### src/rtl/dec_correction_ctrl.sv
// Single-bit correction sequencer: classifies an incoming word, drives the
// bit-flip unit for one cycle, then holds the result until downstream takes it.
module dec_correction_ctrl #(
  parameter int DATA_WIDTH = 32,
  parameter int CNT_WIDTH  = 16
) (
  input  logic                  clk,
  input  logic                  rst,
  input  logic                  in_valid,
  output logic                  in_ready,
  input  logic [DATA_WIDTH-1:0] in_codeword,
  input  logic [4:0]            in_error_col,
  input  logic                  in_syn_nonzero,
  input  logic                  in_parity_err,
  output logic [DATA_WIDTH-1:0] flip_codeword,
  output logic [4:0]            flip_col,
  input  logic [DATA_WIDTH-1:0] flip_data,
  output logic                  out_valid,
  input  logic                  out_ready,
  output logic [DATA_WIDTH-1:0] out_data,
  output logic [1:0]            num_of_errors,
  output logic [CNT_WIDTH-1:0]  single_cnt,
  output logic [CNT_WIDTH-1:0]  double_cnt,
  input  logic                  cnt_clear
);

  typedef enum logic [1:0] {
    IDLE,
    CORRECT,
    OUT
  } state_t;

  state_t state, nstate;

  logic [1:0] cls_q, cls_d;
  logic       fix_q;
  logic       col_ok;
  logic       accept;

  assign col_ok = {1'b0, in_error_col} < 6'(DATA_WIDTH);
  assign accept = (state == IDLE) && in_valid;

  always_comb begin
    cls_d = 2'd0;
    if (in_parity_err)
      cls_d = 2'd1;
    else if (in_syn_nonzero)
      cls_d = 2'd2;
  end

  always_comb begin
    nstate    = state;
    in_ready  = 1'b0;
    out_valid = 1'b0;
    unique case (state)
      IDLE: begin
        in_ready = 1'b1;
        if (in_valid) nstate = CORRECT;
      end
      CORRECT: nstate = OUT;
      OUT: begin
        out_valid = 1'b1;
        if (out_ready) nstate = IDLE;
      end
      default: nstate = IDLE;
    endcase
  end

  always_ff @(posedge clk or posedge rst) begin
    if (rst) state <= IDLE;
    else     state <= nstate;
  end

  // The flip-unit drive doubles as the captured word, so it only moves on accept.
  always_ff @(posedge clk or posedge rst) begin
    if (rst) begin
      flip_codeword <= '0;
      flip_col      <= '0;
      cls_q         <= '0;
      fix_q         <= 1'b0;
    end else if (accept) begin
      flip_codeword <= in_codeword;
      flip_col      <= in_error_col;
      cls_q         <= cls_d;
      fix_q         <= in_parity_err & in_syn_nonzero & col_ok;
    end
  end

  always_ff @(posedge clk or posedge rst) begin
    if (rst) begin
      out_data      <= '0;
      num_of_errors <= '0;
    end else if (state == CORRECT) begin
      out_data      <= fix_q ? flip_data : flip_codeword;
      num_of_errors <= cls_q;
    end
  end

  always_ff @(posedge clk or posedge rst) begin
    if (rst) begin
      single_cnt <= '0;
      double_cnt <= '0;
    end else if (cnt_clear) begin
      single_cnt <= '0;
      double_cnt <= '0;
    end else if (state == CORRECT) begin
      if (cls_q == 2'd1 && single_cnt != '1)
        single_cnt <= single_cnt + CNT_WIDTH'(1);
      if (cls_q == 2'd2 && double_cnt != '1)
        double_cnt <= double_cnt + CNT_WIDTH'(1);
    end
  end

endmodule
### config.mk
export PLATFORM = ihp-sg13g2
export DESIGN_NAME = dec_correction_ctrl
export DESIGN_NICKNAME = d
export VERILOG_FILES = /design/src/rtl/dec_correction_ctrl.sv
export SDC_FILE = /design/constraint.sdc
export NUM_CORES = 1
export LEC_CHECK = 0
export ABC_AREA = 1
export BUFFER_PORTS_ARGS = -buffer_cell sg13g2_buf_2
export CAP_MARGIN = 20
export CORE_AREA = 22 22 194 129
export CTS_CLUSTER_DIAMETER = 80
export DETAILED_ROUTE_END_ITERATION = 6
export DIE_AREA = 0 0 216 151
export PLACE_DENSITY_LB_ADDON = 0.1
export SETUP_SLACK_MARGIN = 0.3
export SLEW_MARGIN = 15
export SYNTH_ARGS = -nofsm -noshare
export SYNTH_HDL_FRONTEND = slang
export SYNTH_SLANG_ARGS = --single-unit
### constraint.sdc
create_clock -name clk -period 2.75 [get_ports clk]
set_input_delay 0.275 -clock clk [delete_from_list [all_inputs] [get_ports clk]]
set_output_delay 0.275 -clock clk [all_outputs]
set_load 0.01 [all_outputs]
### ihp-sg13g2_excerpts/config.mk
# Some lines of ihp-sg13g2/config.mk
# A value set with ?= is a default, which the design's own settings replace.
export DONT_USE_CELLS += \
sg13g2_lgcp_1 \
sg13g2_sighold \
sg13g2_slgcp_1 \
sg13g2_dfrbp_2
export MIN_ROUTING_LAYER    ?= Metal2
export MAX_ROUTING_LAYER    ?= Metal5
### ihp-sg13g2_excerpts/tech.lef
# Some lines of ihp-sg13g2/lef/sg13g2_tech.lef
LAYER Metal1
  TYPE ROUTING ;
  DIRECTION HORIZONTAL ;
  PITCH 0.42 ;
  WIDTH 0.16 ;
END Metal1
LAYER Metal2
  TYPE ROUTING ;
  DIRECTION VERTICAL ;
  PITCH 0.48 ;
  WIDTH 0.20 ;
END Metal2
LAYER Metal3
  TYPE ROUTING ;
  DIRECTION HORIZONTAL ;
  PITCH 0.42 ;
  WIDTH 0.20 ;
END Metal3
LAYER Metal4
  TYPE ROUTING ;
  DIRECTION VERTICAL ;
  PITCH 0.48 ;
  WIDTH 0.20 ;
END Metal4
LAYER Metal5
  TYPE ROUTING ;
  DIRECTION HORIZONTAL ;
  PITCH 0.42 ;
  WIDTH 0.20 ;
END Metal5
# Some lines of ihp-sg13g2/lef/sg13g2_stdcell.lef
SITE CoreSite
  CLASS CORE ;
  SIZE 0.48 BY 3.78 ;
END CoreSite
### ihp-sg13g2_excerpts/setRC.tcl
# Some lines of ihp-sg13g2/setRC.tcl
# Resistance in kohm and capacitance in pF, per um of wire. Final timing uses extracted values instead.
set_layer_rc -layer Metal2 -resistance 2.53519E-03 -capacitance 1.69121E-04
set_layer_rc -layer Metal3 -resistance 1.54329E-03 -capacitance 1.82832E-04
set_layer_rc -layer Metal4 -resistance 6.31424E-04 -capacitance 1.66454E-04
set_layer_rc -layer Metal5 -resistance 6.84051E-04 -capacitance 8.57431E-05
set_wire_rc -signal -resistance 2.07259E-03 -capacitance 1.73072E-04
set_wire_rc -clock -resistance 2.48603E-03 -capacitance 1.44812E-04
### ihp-sg13g2_excerpts/cells.lib
/* Excerpt of the cell library that the flow read, with its values unchanged. Cells: for some kinds
   of gate, the type with the most instances after synthesis of run 1. Some cells of the worst setup
   path after layout of run 1 are included. Some of that path's arcs have their delay table, with
   only the index points near the path's slews and loads. Further tables are examples, with their
   first few index points only. Everything else is left out. */
/* ihp-sg13g2/lib/sg13g2_stdcell_typ_1p20V_25C.lib */
library (sg13g2_stdcell_typ_1p20V_25C) {
  delay_model : table_lookup;
  capacitive_load_unit (1,pf);
  leakage_power_unit : "1pW";
  time_unit : "1ns";
  voltage_unit : "1V";
  nom_temperature : 25;
  nom_voltage : 1.2;
  operating_conditions (sg13g2_stdcell_typ_1p20V_25C) {
    process : 1;
    temperature : 25;
    voltage : 1.2;
  }
  lu_table_template (TIMING_DELAY_7x7ds1) {
    variable_1 : input_net_transition;
    variable_2 : total_output_net_capacitance;
  }
  power_lut_template (passive_POWER_7x1ds1) {
    variable_1 : input_transition_time;
  }
  cell (sg13g2_a21oi_1) {
    area : 9.072;
    cell_leakage_power : 114.477;
    pin (Y) {
      direction : "output";
      function : "!((A1*A2)+B1)";
      max_capacitance : 0.3;
    }
    pin (A1) {
      direction : "input";
      capacitance : 0.00301392;
    }
    pin (A2) {
      direction : "input";
      capacitance : 0.00304949;
    }
    pin (B1) {
      direction : "input";
      capacitance : 0.00287829;
    }
  }
  cell (sg13g2_buf_1) {
    area : 7.2576;
    pin (X) {
      direction : "output";
      function : "A";
      max_capacitance : 0.3;
      timing () {
        related_pin : "A";
        timing_sense : positive_unate;
        timing_type : combinational;
        cell_rise (TIMING_DELAY_7x7ds1) {
          index_1 ("0.0186, 0.0966, 0.174");
          index_2 ("0.0234, 0.039");
          values ( \
            "0.115315, 0.158891", \
            "0.149228, 0.192875", \
            "0.170779, 0.214343" \
          );
        }
      }
    }
    pin (A) {
      direction : "input";
      capacitance : 0.00226339;
    }
  }
  cell (sg13g2_dfrbpq_1) {
    area : 48.9888;
    cell_leakage_power : 510.516;
    pin (Q) {
      direction : "output";
      function : "IQ";
      max_capacitance : 0.3;
      timing () {
        related_pin : "CLK";
        timing_sense : non_unate;
        timing_type : rising_edge;
        cell_rise (TIMING_DELAY_7x7ds1) {
          index_1 ("0.0186, 0.0966, 0.174");
          index_2 ("0.0234, 0.039");
          values ( \
            "0.221556, 0.264872", \
            "0.259702, 0.303134", \
            "0.28525, 0.328671" \
          );
        }
      }
    }
    pin (CLK) {
      direction : "input";
      capacitance : 0.00276968;
      internal_power () {
        rise_power (passive_POWER_7x1ds1) {
          index_1 ("0.0186, 0.0966");
          values ( \
            "0.0110468, 0.0106605" \
          );
        }
      }
    }
    pin (D) {
      direction : "input";
      capacitance : 0.00141962;
    }
    pin (RESET_B) {
      direction : "input";
      capacitance : 0.00508666;
    }
    ff (IQ,IQN) {
      clear : "RESET_B'";
      clocked_on : "CLK";
      next_state : "D";
    }
  }
  cell (sg13g2_inv_1) {
    area : 5.4432;
    cell_leakage_power : 63.0032;
    pin (Y) {
      direction : "output";
      function : "!(A)";
      max_capacitance : 0.3;
    }
    pin (A) {
      direction : "input";
      capacitance : 0.00286745;
    }
  }
  cell (sg13g2_mux2_1) {
    area : 18.144;
    cell_leakage_power : 246.339;
    pin (X) {
      direction : "output";
      function : "(!S*A0)+(S*A1)";
      max_capacitance : 0.3;
    }
    pin (A0) {
      direction : "input";
      capacitance : 0.00278055;
    }
    pin (A1) {
      direction : "input";
      capacitance : 0.00288461;
    }
    pin (S) {
      direction : "input";
      capacitance : 0.00505031;
    }
  }
  cell (sg13g2_nand2_1) {
    area : 7.2576;
    cell_leakage_power : 81.2456;
    pin (Y) {
      direction : "output";
      function : "!(A*B)";
      max_capacitance : 0.3;
    }
    pin (A) {
      direction : "input";
      capacitance : 0.00288593;
    }
    pin (B) {
      direction : "input";
      capacitance : 0.00297812;
    }
  }
  cell (sg13g2_nand3_1) {
    area : 9.072;
    pin (Y) {
      direction : "output";
      function : "!(A*B*C)";
      max_capacitance : 0.3;
      timing () {
        related_pin : "A";
        timing_sense : negative_unate;
        timing_type : combinational;
        cell_fall (TIMING_DELAY_7x7ds1) {
          index_1 ("0.0966, 0.174, 0.3294");
          index_2 ("0.001, 0.0234, 0.039");
          values ( \
            "0.0694206, 0.217081, 0.310674", \
            "0.0856332, 0.252329, 0.347774", \
            "0.108146, 0.311207, 0.416124" \
          );
        }
      }
    }
    pin (A) {
      direction : "input";
      capacitance : 0.00287977;
    }
    pin (B) {
      direction : "input";
      capacitance : 0.00300949;
    }
    pin (C) {
      direction : "input";
      capacitance : 0.00297917;
    }
  }
  cell (sg13g2_nor3_2) {
    area : 16.3296;
    pin (Y) {
      direction : "output";
      function : "!(A+B+C)";
      max_capacitance : 0.6;
      timing () {
        related_pin : "C";
        timing_sense : negative_unate;
        timing_type : combinational;
        cell_rise (TIMING_DELAY_7x7ds1) {
          index_1 ("0.0186, 0.0966, 0.174, 0.3294");
          index_2 ("0.001, 0.0468, 0.078");
          values ( \
            "0.0462979, 0.253526, 0.390759", \
            "0.0695274, 0.282839, 0.420789", \
            "0.0837911, 0.313448, 0.451341", \
            "0.103388, 0.372808, 0.514885" \
          );
        }
      }
    }
    pin (A) {
      direction : "input";
      capacitance : 0.00575969;
    }
    pin (B) {
      direction : "input";
      capacitance : 0.0057518;
    }
    pin (C) {
      direction : "input";
      capacitance : 0.00557185;
    }
  }
}
-- After elaboration in Yosys (flattened, before gate mapping)
Cells that the tools add are included.
- add/sub/neg operators: 2
- equal/unequal tests: 8
- muxes and demuxes: 14
- bitwise logic cells: 1
- reduce and logical (&&, ||, !) cells: 10
- operators by type and width (operator ; number):
    $mux 16 ; 6
    $add 16x1->16 const B ; 2
    $mux 32 ; 1
    $ne 16x16->1 const B ; 2
    $mux 2 ; 4
    $pmux 2 s3 ; 1
    $reduce_and 2->1 ; 3
    $reduce_bool 2->1 ; 3
    $eq 2x1->1 const B ; 2
    $eq 2x2->1 const B ; 2
    $ne 2x2->1 const B ; 2
    $logic_and 1x1->1 ; 3
    $logic_not 2->1 ; 1
    $mux 1 ; 2
    $and 1x1->1 ; 1
- register bits: 108
- input bits: 76
- output and inout port bits: 105
- logic and storage cells: 44

-- Logic depth before layout (Yosys ltp)
Gate-level depths: netlist of run 1.
- depth in word-level cells: 5
- mapped depth: 12

-- Least setup slack after synthesis of run 1
OpenSTA, ideal clock, no wires.
- path type: register to register
- start: register double_cnt[0]
- end: register double_cnt[9]
- setup time: 0.120 ns
- arrival: 1.529 ns
- required time: 2.630 ns
- setup slack: 1.101 ns
- cell stages (with the launch flop): 12
- path buffers: 1
- period minus slack after synthesis: 1.649 ns
- cells stage by stage: dfrbpq_1 nand2_2 nor3_2 nand4_1 nor3_2 nand4_1 nor3_2 nand3_1 nand2_2 buf_8 nand3_1 nand2_1
- word-level cells in the longest chain between the ends: 4
- RTL lines (what ; line ; source):
    start: declaration ; 23 ; output logic [CNT_WIDTH-1:0] double_cnt,
    start signal: assignment ; 110 ; double_cnt <= double_cnt + CNT_WIDTH'(1);
    $add 16x1->16 / $ne 16x16->1 (equally long branches) ; 110, 109 ;
    $mux 16 / $logic_and 1x1->1 (equally long branches) ; 109 ; if (cls_q == 2'd2 && double_cnt != '1)
    $mux 16 / $reduce_bool 2->1 (equally long branches) ; -- ;
    $mux 16 / $reduce_and 2->1 (equally long branches) ; -- ;
Parallel ways exist; a longest one is shown, timed or not. The select of a mux whose other input is x is not followed.
A chain may end at the register's enable or synchronous reset.

-- Final worst setup path of run 1
- start: register double_cnt[0]
- end: register double_cnt[12]
Same word-level chain as after synthesis.

-- The excerpt's cells in the synthesized netlist of run 1
- cells by type (cell type ; number ; total area (sq um)):
    dfrbpq_1 ; 108 ; 5290.8
    nand2_1 ; 86 ; 624.2
    inv_1 ; 70 ; 381.0
    a21oi_1 ; 45 ; 408.2
    mux2_1 ; 37 ; 671.3
    nand3_1 ; 34 ; 308.4
    buf_1 ; 24 ; 174.2
    nor3_2 ; 6 ; 98.0
    types not in the excerpt (14) ; 113 ; 1145.5
    all cells ; 523 ; 9101.6

-- Worst setup path after layout of run 1, arc by arc
Loads are pin plus wire capacitance. Wire resistance can move a delay away from a plain table lookup.
- path type: register to register
- launch clock arrival: 0.2908 ns
- arcs (cell type ; pins ; transitions ; input wire delay (ns) ; slew at the input (ns) ; load (pF) ; cell delay (ns) ; arrival at the output (ns)):
    dfrbpq_1 ; CLK to Q ; rise to rise ; 0.0000 ; 0.0291 ; 0.0280 ; 0.2395 ; 0.5302
    nand2_2 ; B to Y ; rise to fall ; 0.0002 ; 0.1195 ; 0.0175 ; 0.1038 ; 0.6343
    nor3_2 ; C to Y ; fall to rise ; 0.0001 ; 0.0735 ; 0.0195 ; 0.1478 ; 0.7822
    nand4_1 ; A to Y ; rise to fall ; 0.0003 ; 0.1560 ; 0.0210 ; 0.2732 ; 1.0557
    nor3_2 ; C to Y ; fall to rise ; 0.0004 ; 0.2659 ; 0.0199 ; 0.1995 ; 1.2557
    nand4_1 ; A to Y ; rise to fall ; 0.0002 ; 0.1831 ; 0.0190 ; 0.2658 ; 1.5217
    nor3_2 ; C to Y ; fall to rise ; 0.0002 ; 0.2495 ; 0.0147 ; 0.1677 ; 1.6896
    nand3_1 ; A to Y ; rise to fall ; 0.0002 ; 0.1512 ; 0.0221 ; 0.2322 ; 1.9220
    nand2_2 ; A to Y ; fall to rise ; 0.0003 ; 0.2152 ; 0.0126 ; 0.0828 ; 2.0051
    buf_1 ; A to X ; rise to rise ; 0.0001 ; 0.0668 ; 0.0362 ; 0.1716 ; 2.1767
    nand2_2 ; A to Y ; rise to fall ; 0.0006 ; 0.1528 ; 0.0238 ; 0.1262 ; 2.3035
    nand2_1 ; A to Y ; fall to rise ; 0.0004 ; 0.1016 ; 0.0037 ; 0.0548 ; 2.3587
    nand2_1 ; A to Y ; rise to fall ; 0.0000 ; 0.0414 ; 0.0029 ; 0.0451 ; 2.4039
- arrival: 2.4039 ns
- required time: 2.9244 ns
- setup slack: 0.5205 ns

==> impl_metrics.tcl, run 1 <==
set metrics [dict create \
    status "finished, violations left" \
    violations "max-fanout violations" \
    synth_comb_area_leader "simple AND/OR/NAND/NOR gates" \
    fmax_ghz 0.449 \
    drt_iter0_markers 181 \
    vias 4334 \
    cts_tree "done" \
    sequentialPowerShare_pct 53.7 \
    drv_slew 0 \
    dp_hpwl_um 17300 \
    start_util_pct 50.0 \
    vias_per_cell 5.79 \
    p_int_mw 4.40 \
    hold_buffers 0 \
    dieWidth_um 216 \
    n_antenna_cell 0 \
    cp-startpoint "double_cnt[0]" \
    synthCells 523 \
    yosysSeqAreaShare_pct 58.1 \
    syn2layout_area_growth_pct 28.1 \
    ys_top_cells_by_area "dfrbpq_1 58%, mux2_1 7.4%, nand2_1 6.9%" \
    clockRootBuffer "buf_8" \
    yosysMostFrequentCell "dfrbpq_1" \
    cts_max_path_buffers 2 \
    drv_cap 0 \
    gp_congestion 0.591 \
    antenna_left 0 \
    clkPwrFrac_pct 22.7 \
    grt_pass1_vias 4653 \
    grt_pass1_wl_um 32400 \
    pre_cts_ws_ns 0.588 \
    path_class "register to register" \
    rows 28 \
    worstPathRequired_ns 2.92 \
    synth_area_per_cell_um2 17.4 \
    core_um2 18200 \
    hold_class "input port to register" \
    clock-skew-final_ns 0.00584 \
    synth.distinct_cells 22 \
    numCtsBuffers 17 \
    cts.sinks 108 \
    r2r-start "double_cnt[0]" \
    tap_cells 0 \
    setup_viol 0 \
    drive_gt1_share_pct 27.8 \
    synth_top_area_share_pct 58.1 \
    grt_max_degree 17 \
    drc 0 \
    cts_setup_buffers 0 \
    grt_use_total_pct 8.78 \
    cts_max_level 4 \
    finalSetupTns_ns 0 \
    die_area_um2 32600 \
    synth_top_area_cell "dfrbpq_1" \
    multiInputGateArea_um2 3200 \
    ys.flop_type "dfrbpq_1" \
    final.setup.worst_slack_ns 0.520 \
    pwr-share-comb_pct 23.6 \
    syn_area_um2 9100 \
    synth-xor-area-share_pct 1.28 \
    hold_viol_final 0 \
    p_switching_mw 1.39 \
    synth-warning-count 1 \
    io_buffers 180 \
    boundaryPins 181 \
    crit_fanout 7 \
    ff2ff_setup_slack_ns 0.52 \
    cts_resized 0 \
    synth_compound_gate_area_share_pct 9.20 \
    grt_setup_unrepaired "no" \
    antenna_found_initial 0 \
    overflow 0 \
    clkTransAtPathRegs_ns 0.03 \
    regArea_um2 5290 \
    dieHeight_um 151 \
    synthTopCellsByCount "108 x dfrbpq_1, 86 x nand2_1, 70 x inv_1" \
    syn_nets 599 \
    period_needed_ns 2.23 \
    yosys.area_share.simple_pct 17.3 \
    fanout_violations 1 \
    wl_per_cell_um 28.5 \
    critPathArrivalTime_ns 2.40 \
    worstMarginPinSlew_ns 0.290 \
    muxShareOfSynthArea_pct 7.38 \
    post-route-period-util_pct 81.1 \
    startpoint_type "register" \
    wirelength_um 21300 \
    hp-start "out_ready" \
    fill_cells 905 \
    vdd_drop_max_uv 5030 \
    first_pass_iters 4 \
    powerDensity_nw_per_um2 496 \
    cp-end-kind "register" \
    clk_latency_ns 0.29 \
    yosys_register_bits 108 \
    switching_share_pct 24.0 \
    p_leak_nw 491 \
    layout.nets 822 \
    slew_headroom_pct 88.4 \
]
==> per-layer routing <==
layer | track usage [%] | vias to the layer above | wire length [um]
Metal5 | 0 | - | 5
Metal4 | 0.200 | 4 | 280
Metal3 | 14.6 | 54 | 10100
Metal2 | 21.3 | 1994 | 10900
Metal1 | - | 2282 | -
==> flip-flops by register name, indices dropped and copies added (netlist names) <==
signal,cells
cls_q,2
double_cnt,16
fix_q,1
flip_codeword,32
flip_col,5
num_of_errors,2
out_data,32
single_cnt,16
state,2
==> cells by family after synthesis <==
kind of cell           Yosys count
buffers and inverters           99
XOR/XNOR                         8
AO/OA/AOI/OAI                   86
AND/OR/NAND/NOR                185
flip-flops                     108
multiplexers                    37
==> worst max-delay path, cell delays in order (launching register included) <==
cell	delay, ns
dfrbpq_1	0.24
nand2_2	0.10
nor3_2	0.15
nand4_1	0.27
nor3_2	0.20
nand4_1	0.27
nor3_2	0.17
nand3_1	0.23
nand2_2	0.08
buf_1	0.17
nand2_2	0.13
nand2_1	0.05
nand2_1	0.05
==> cell usage in the layout, fill, tap and decap left out <==
cell type and n:
nand4_1 18, xnor2_1 5, buf_1 53, dfrbpq_1 108
buf_16 16, buf_8 1, nand2_2 5, o21ai_1 9
nor2b_1 3, a22oi_1 32, nor3_2 6, nand3_1 34
nand2_1 86, buf_2 180, nand2b_1 3, nor3_1 7
nor2_1 21, nor4_1 1, inv_1 74, xor2_1 3
or2_1 1, mux2_1 37, a21oi_1 45
==> power groups by stage <==
stage | clock network [mW] | registers (mW) | logic, mW
2_1_floorplan | 0 | 3.18 | 0.629
3_3_place_gp | 0 | 3.12 | 1.36
3_5_place_dp | 0 | 3.13 | 1.38
4_1_cts | 1.34 | 3.12 | 1.38
5_1_grt | 1.38 | 3.16 | 1.51
6_report | 1.31 | 3.11 | 1.36
==> path summary, 6_finish.rpt <==
check / endpoint / depth (start not counted)
worst max-delay path: double_cnt[12] / 12
worst min register to register: out_data[0] / 2
max in group asynchronous: out_data[24] / 5
worst max register to register: double_cnt[12] / 12
min in group asynchronous: single_cnt[5] / 2
worst min-delay path: state[1] / 2
==> final cells by class <==
type	count	share of cell area (%)
flip-flops and latches	108	45.4
clock inverters	4	0.187
repair buffers	233	17.3
inverters	70	3.27
clock buffers	17	6.43
multi-input cells	316	27.4
==> stage by stage <==
step / cells / area, um2 / utilization, % / total power [mW] / hold slack, ns
3_3_place_gp: 727 / 10900 / 59.9 / 4.48 / 0.284
5_1_grt: 748 / 11700 / 64.1 / 6.05 / 0.137
4_1_cts: 748 / 11700 / 64.1 / 5.83 / 0.135
3_5_place_dp: 727 / 10900 / 59.9 / 4.51 / 0.288
2_1_floorplan: 523 / 9100 / - / 3.81 / 0.277
6_report: 748 / 11700 / 64.1 / 5.78 / 0.144
Power figures use the tool's default switching activity.
==> inputs of run 2 (changes only) <==
ABC_AREA = 0   (was 1)
CORE_AREA = 22 22 203 134   (was 22 22 194 129)
DIE_AREA = 0 0 225 156   (was 0 0 216 151)
clock period = 2 ns   (was 2.75 ns; I/O delays follow)
==> run 2 against run 1 <==
- sequential cell count did not move
- global-route usage shrank 0.72 points
- largest power group unchanged
- power increased by 41%
- utilization shrank 5.0 points
- highest routed layer is now Metal4
- cell count shrank 5.2%
- the run still ends with max-fanout violations unresolved
==> impl_metrics.tcl, run 2 <==
set metrics [dict create \
    status "finished, violations left" \
    violations "max-fanout violations" \
    drc 0 \
    cts_max_level 4 \
    vdd_drop_max_uv 11800 \
    mostFrequentLayoutCells "189 x buf_2, 108 x dfrbpq_1, 56 x a21oi_1" \
    start_util_pct 46.1 \
    ys.flop_type "dfrbpq_1" \
    yosys_register_bits 108 \
    cts_tree "done" \
    antenna_left 0 \
    setup_viol 0 \
    hold_viol_final 0 \
    syn2layout_area_growth_pct 28.1 \
    fmax_ghz 0.715 \
    period_needed_ns 1.40 \
    wl_metal2_um 11400 \
    yosysSeqAreaShare_pct 58.0 \
    post-route-period-util_pct 69.9 \
    cp-end-kind "register" \
    crit_fanout 8 \
    worstPathRequired_ns 2.18 \
    fin_util_pct 59.1 \
    hold_buffers 0 \
    critPathArrivalTime_ns 1.58 \
    metal4_length_um 151 \
    synth-warning-count 1 \
    synth_area_per_cell_um2 18.7 \
    startpoint_type "register" \
    synth.distinct_cells 26 \
    synthCells 487 \
    yosysMostFrequentCell "dfrbpq_1" \
    final_common_cell "buf_2" \
    p_leak_nw 584 \
    clock-skew-final_ns 0.00605 \
    core_um2 19800 \
    syn_nets 563 \
    first_pass_iters 4 \
    gp_congestion 0.587 \
    ys_top_cells_by_area "dfrbpq_1 58%, mux2_1 9.5%, a21oi_1 5.6%" \
    die_area_um2 35100 \
    cts_resized 0 \
    dieWidth_um 225 \
    n_antenna_cell 0 \
    layout.nets 783 \
    synth_top_area_share_pct 58.0 \
    drv_slew 0 \
    vias 4229 \
    clkTransAtPathRegs_ns 0.03 \
    powerDensity_nw_per_um2 698 \
    hold_depth 2 \
    cp-startpoint "single_cnt[0]" \
    rows 29 \
    top_regs "flip_codeword: 32 flops, out_data: 32 flops" \
    dp_hpwl_um 17300 \
    overflow 0 \
    grt_setup_unrepaired "no" \
    synthTopCellsByCount "108 x dfrbpq_1, 56 x a21oi_1, 50 x nor2b_1" \
    grt_pass1_wl_um 32000 \
    worstMarginPinSlew_ns 0.344 \
    io_buffers 180 \
    r2r-start "single_cnt[0]" \
    grt_use_total_pct 8.05 \
    dieHeight_um 156 \
    drive_gt1_share_pct 29.8 \
    syn_area_um2 9120 \
    numCtsBuffers 17 \
    antenna_found_initial 0 \
    grt_max_degree 17 \
    tap_cells 0 \
    clockRootBuffer "buf_8" \
    drt_iter0_markers 147 \
    fanout_violations 1 \
    boundaryPins 181 \
    clk_latency_ns 0.30 \
    rr_worst_depth 5 \
    path_class "register to register" \
    synth_top_area_cell "dfrbpq_1" \
    vias_per_cell 5.96 \
    wl_metal3_um 9590 \
    wl_per_cell_um 29.9 \
    wirelength_um 21200 \
    finalSetupTns_ns 0 \
    hold_class "input port to register" \
    hp-start "in_codeword[22]" \
    drv_cap 0 \
    grt_pass1_vias 4568 \
    cts_setup_buffers 0 \
    cts_max_path_buffers 2 \
    slew_headroom_pct 86.3 \
    cts.sinks 108 \
]
-- run 2: metrics by stage --
stage / cell area [um2] / setup slack, ns / std cells / hold slack [ns] / power [mW]
6_report: 11700 / 0.601 / 709 / 0.0942 / 8.16
5_1_grt: 11700 / 0.512 / 709 / 0.0657 / 8.55
4_1_cts: 11700 / 0.613 / 709 / 0.0752 / 8.23
3_5_place_dp: 10900 / 0.620 / 688 / 0.278 / 6.40
3_3_place_gp: 10900 / 0.664 / 688 / 0.271 / 6.34
2_1_floorplan: 9120 / 0.647 / 487 / 0.287 / 5.41
-- run 2: final timing paths --
| check | to | slack, ns |
|---|---|---|
| worst max-delay path | single_cnt[12] | 0.60 |
| worst min-delay path | flip_codeword[22] | 0.09 |
| worst max register to register | single_cnt[12] | 0.60 |
| worst min register to register | out_data[10] | 0.28 |
| max in group asynchronous | single_cnt[14] | 1.19 |
| min in group asynchronous | out_data[18] | 0.17 |
-- run 2: area by class of cell --
cell class                 instances  area (um2)
multi-input combinational        330        3490
sequential                       108        5290
inverter                          15        83.5
fill                            1056        8100
clock inverter                     4        21.8
clock buffer                      17         749
timing repair buffer             235        2050
-- run 2: logic make-up (layout without fill, tap and decap cells) --
kind of cell    Yosys count  in the layout  synth area share, %
compound gates          101            101                 10.3
buf+inv                  49            271                 3.74
flops                   108            108                 58.0
mux                      48             48                 9.55
simple gates            181            181                 18.4
-- run 2: per-layer routing --
layer,vias to the layer above,track usage [%],share of wire (%)
Metal1,2223,-,-
Metal3,46,13.0,45
Metal2,1960,20.1,54
Metal4,0,0,0.71
Metal5,-,0,0
-- run 2: worst max-delay path, cell delays in order (launching register included) --
cell and delay, ns:
dfrbpq_1 0.24, nand4_1 0.29, nor4_2 0.19, buf_1 0.19, and4_1 0.21, mux2_1 0.16
-- run 2: power breakdown --
part,internal (mW),switching (mW)
Combinational,1.03,1.05
Clock,1.20,0.603
Sequential,3.95,0.322
==> inputs of run 3 (changes only) <==
CORE_AREA = 22 22 194 129   (was 22 22 203 134)
DIE_AREA = 0 0 216 151   (was 0 0 225 156)
clock period = 1.35 ns   (was 2 ns; I/O delays follow)
==> run 3 against run 2 <==
- the flow still finishes with violations (max-fanout violations)
- non-clock buffer count increased by 91
- worst setup slack got worse by 0.40 ns
- register-to-register slack got worse by 0.40 ns
- combinational power increased by 58%
- sequential cell count unchanged
- via count increased by 12%
- sequential power increased by 48%
- sequential share of layout area decreased by 3.7 points
- clock skew about the same
- cell count increased by 14%
- critical endpoint is now single_cnt[13]
==> impl_metrics.tcl, run 3 (synthesis gave the netlist of run 2 again) <==
set metrics [dict create \
    status "finished, violations left" \
    violations "max-fanout violations" \
    die_area_um2 32600 \
    clk_latency_ns 0.30 \
    pre_cts_ws_ns 0.112 \
    vdd_drop_max_uv 7920 \
    mostFrequentLayoutCells "204 x buf_2, 121 x buf_1, 80 x dfrbpq_1" \
    wirelength_um 23200 \
    overflow 0 \
    clock-skew-final_ns 0.00613 \
    worstMarginPinSlew_ns 0.264 \
    vias_per_cell 5.85 \
    critPathArrivalTime_ns 1.31 \
    rr_worst_depth 5 \
    setup_viol 0 \
    antenna_found_initial 0 \
    n_antenna_cell 0 \
    hp-start "in_codeword[10]" \
    fmax_ghz 0.869 \
    finalSetupTns_ns 0 \
    dieHeight_um 151 \
    final.setup.worst_slack_ns 0.199 \
    syn2layout_area_growth_pct 40.8 \
    p_leak_nw 433 \
    slowest_stage "nor4_2" \
    layout.nets 874 \
    antenna_left 0 \
    worstPathRequired_ns 1.51 \
    r2r-end "single_cnt[13]" \
    post-route-period-util_pct 85.2 \
    core_um2 18200 \
    cp-end-kind "register" \
    start_util_pct 50.2 \
    cts_max_level 4 \
    top_regs "flip_codeword: 32 flops, out_data: 32 flops" \
    fanout_violations 1 \
    cp-startpoint "single_cnt[0]" \
    drt_iter0_markers 209 \
    dp_hpwl_um 17300 \
    grt_use_total_pct 9.18 \
    drv_cap 0 \
    grt_max_degree 17 \
    drive_gt1_share_pct 36.7 \
    startpoint_type "register" \
    hold_depth 2 \
    dieWidth_um 216 \
    cts.sinks 108 \
    post_layout_nonfiller_instances 811 \
    clockRootBuffer "buf_8" \
    fill_cells 848 \
    final_cell_area_um2 12800 \
    first_pass_iters 4 \
    slew_headroom_pct 89.5 \
    final_common_cell "buf_2" \
    grt_pass1_vias 4777 \
    powerDensity_nw_per_um2 968 \
    r2r-start "single_cnt[0]" \
    drv_slew 0 \
    multiInputGateArea_um2 3680 \
    gp_congestion 0.598 \
    dp_cells 706 \
    crit_fanout 7 \
    hold_class "input port to register" \
    cts_max_path_buffers 2 \
    clkTransAtPathRegs_ns 0.03 \
    ff2ff_setup_slack_ns 0.20 \
    grt_setup_unrepaired "yes" \
    whs_endpoint "flip_codeword[10]" \
    tap_cells 0 \
    vias 4747 \
    wl_per_cell_um 28.7 \
    period_needed_ns 1.15 \
    grt_pass1_wl_um 33600 \
    rows 28 \
    crit_chain "nand4_1 > nor4_2 > buf_2 > nand4_1 > a221oi_1" \
    holdWs_ns 0.0280 \
    regArea_um2 5340 \
    io_buffers 180 \
    drc 0 \
    place_area_um2 11100 \
    hold_viol_final 0 \
    boundaryPins 181 \
    numCtsBuffers 17 \
    cpPeakStageDelay_ns 0.22 \
    path_common_cell "nand4_1" \
    cts_tree "done" \
    path_class "register to register" \
]
==> run 3: repair_timing <==
item / 4_1_cts / 5_1_grt
setup buffers: 34 / 38
hold buffers: 1 / 0
endpoints found under the hold margin: 2 / 0
gates resized for setup: 42 / 42
endpoints found under the setup margin: 59 / 56
pin swaps: 18 / 36
==> run 3: how the worst max path moves through the flow <==
stage                endpoint  slack [ns]
2_1_floorplan  single_cnt[12]        0.17
3_3_place_gp    double_cnt[4]        0.15
3_5_place_dp   double_cnt[13]        0.11
4_1_cts         double_cnt[5]        0.25
5_1_grt         double_cnt[5]        0.14
6_report       single_cnt[13]        0.20
==> run 3: layout make-up <==
cell class / count / area share (%)
clock buffers: 28 / 6.46
multi-input cells: 330 / 28.7
inverters: 15 / 0.678
repair buffers: 326 / 22.4
flip-flops and latches: 108 / 41.6
clock inverters: 4 / 0.170
==> run 3: metal layers <==
| metal | vias up | GRT usage, % | routed length, um |
|---|---|---|---|
| Metal5 | - | 0 | 0 |
| Metal4 | 0 | 0.171 | 502 |
| Metal3 | 82 | 14.7 | 10400 |
| Metal2 | 2237 | 23.1 | 12400 |
| Metal1 | 2428 | - | - |
==> run 3: power by group <==
group	total (mW)	switching, mW	internal, mW
Clock	2.81	0.933	1.87
Sequential	6.33	0.470	5.86
Combinational	3.29	1.61	1.68
==> run 3: metrics by stage <==
step / util [%] / power [mW]
global route: 70.6 / 13.0
floorplan: - / 8.01
CTS: 67.9 / 12.4
detailed placement: 61.1 / 9.51
finish: 70.6 / 12.4
global placement: 61.1 / 9.42
==> run 3: critical path, delay by kind of cell, from the launching register on <==
kind,cells,cell delay [ns]
AOI/OAI and AO/OA,1,0.15
buffers and inverters,1,0.16
DFF,1,0.19
and+or+nand+nor,3,0.52
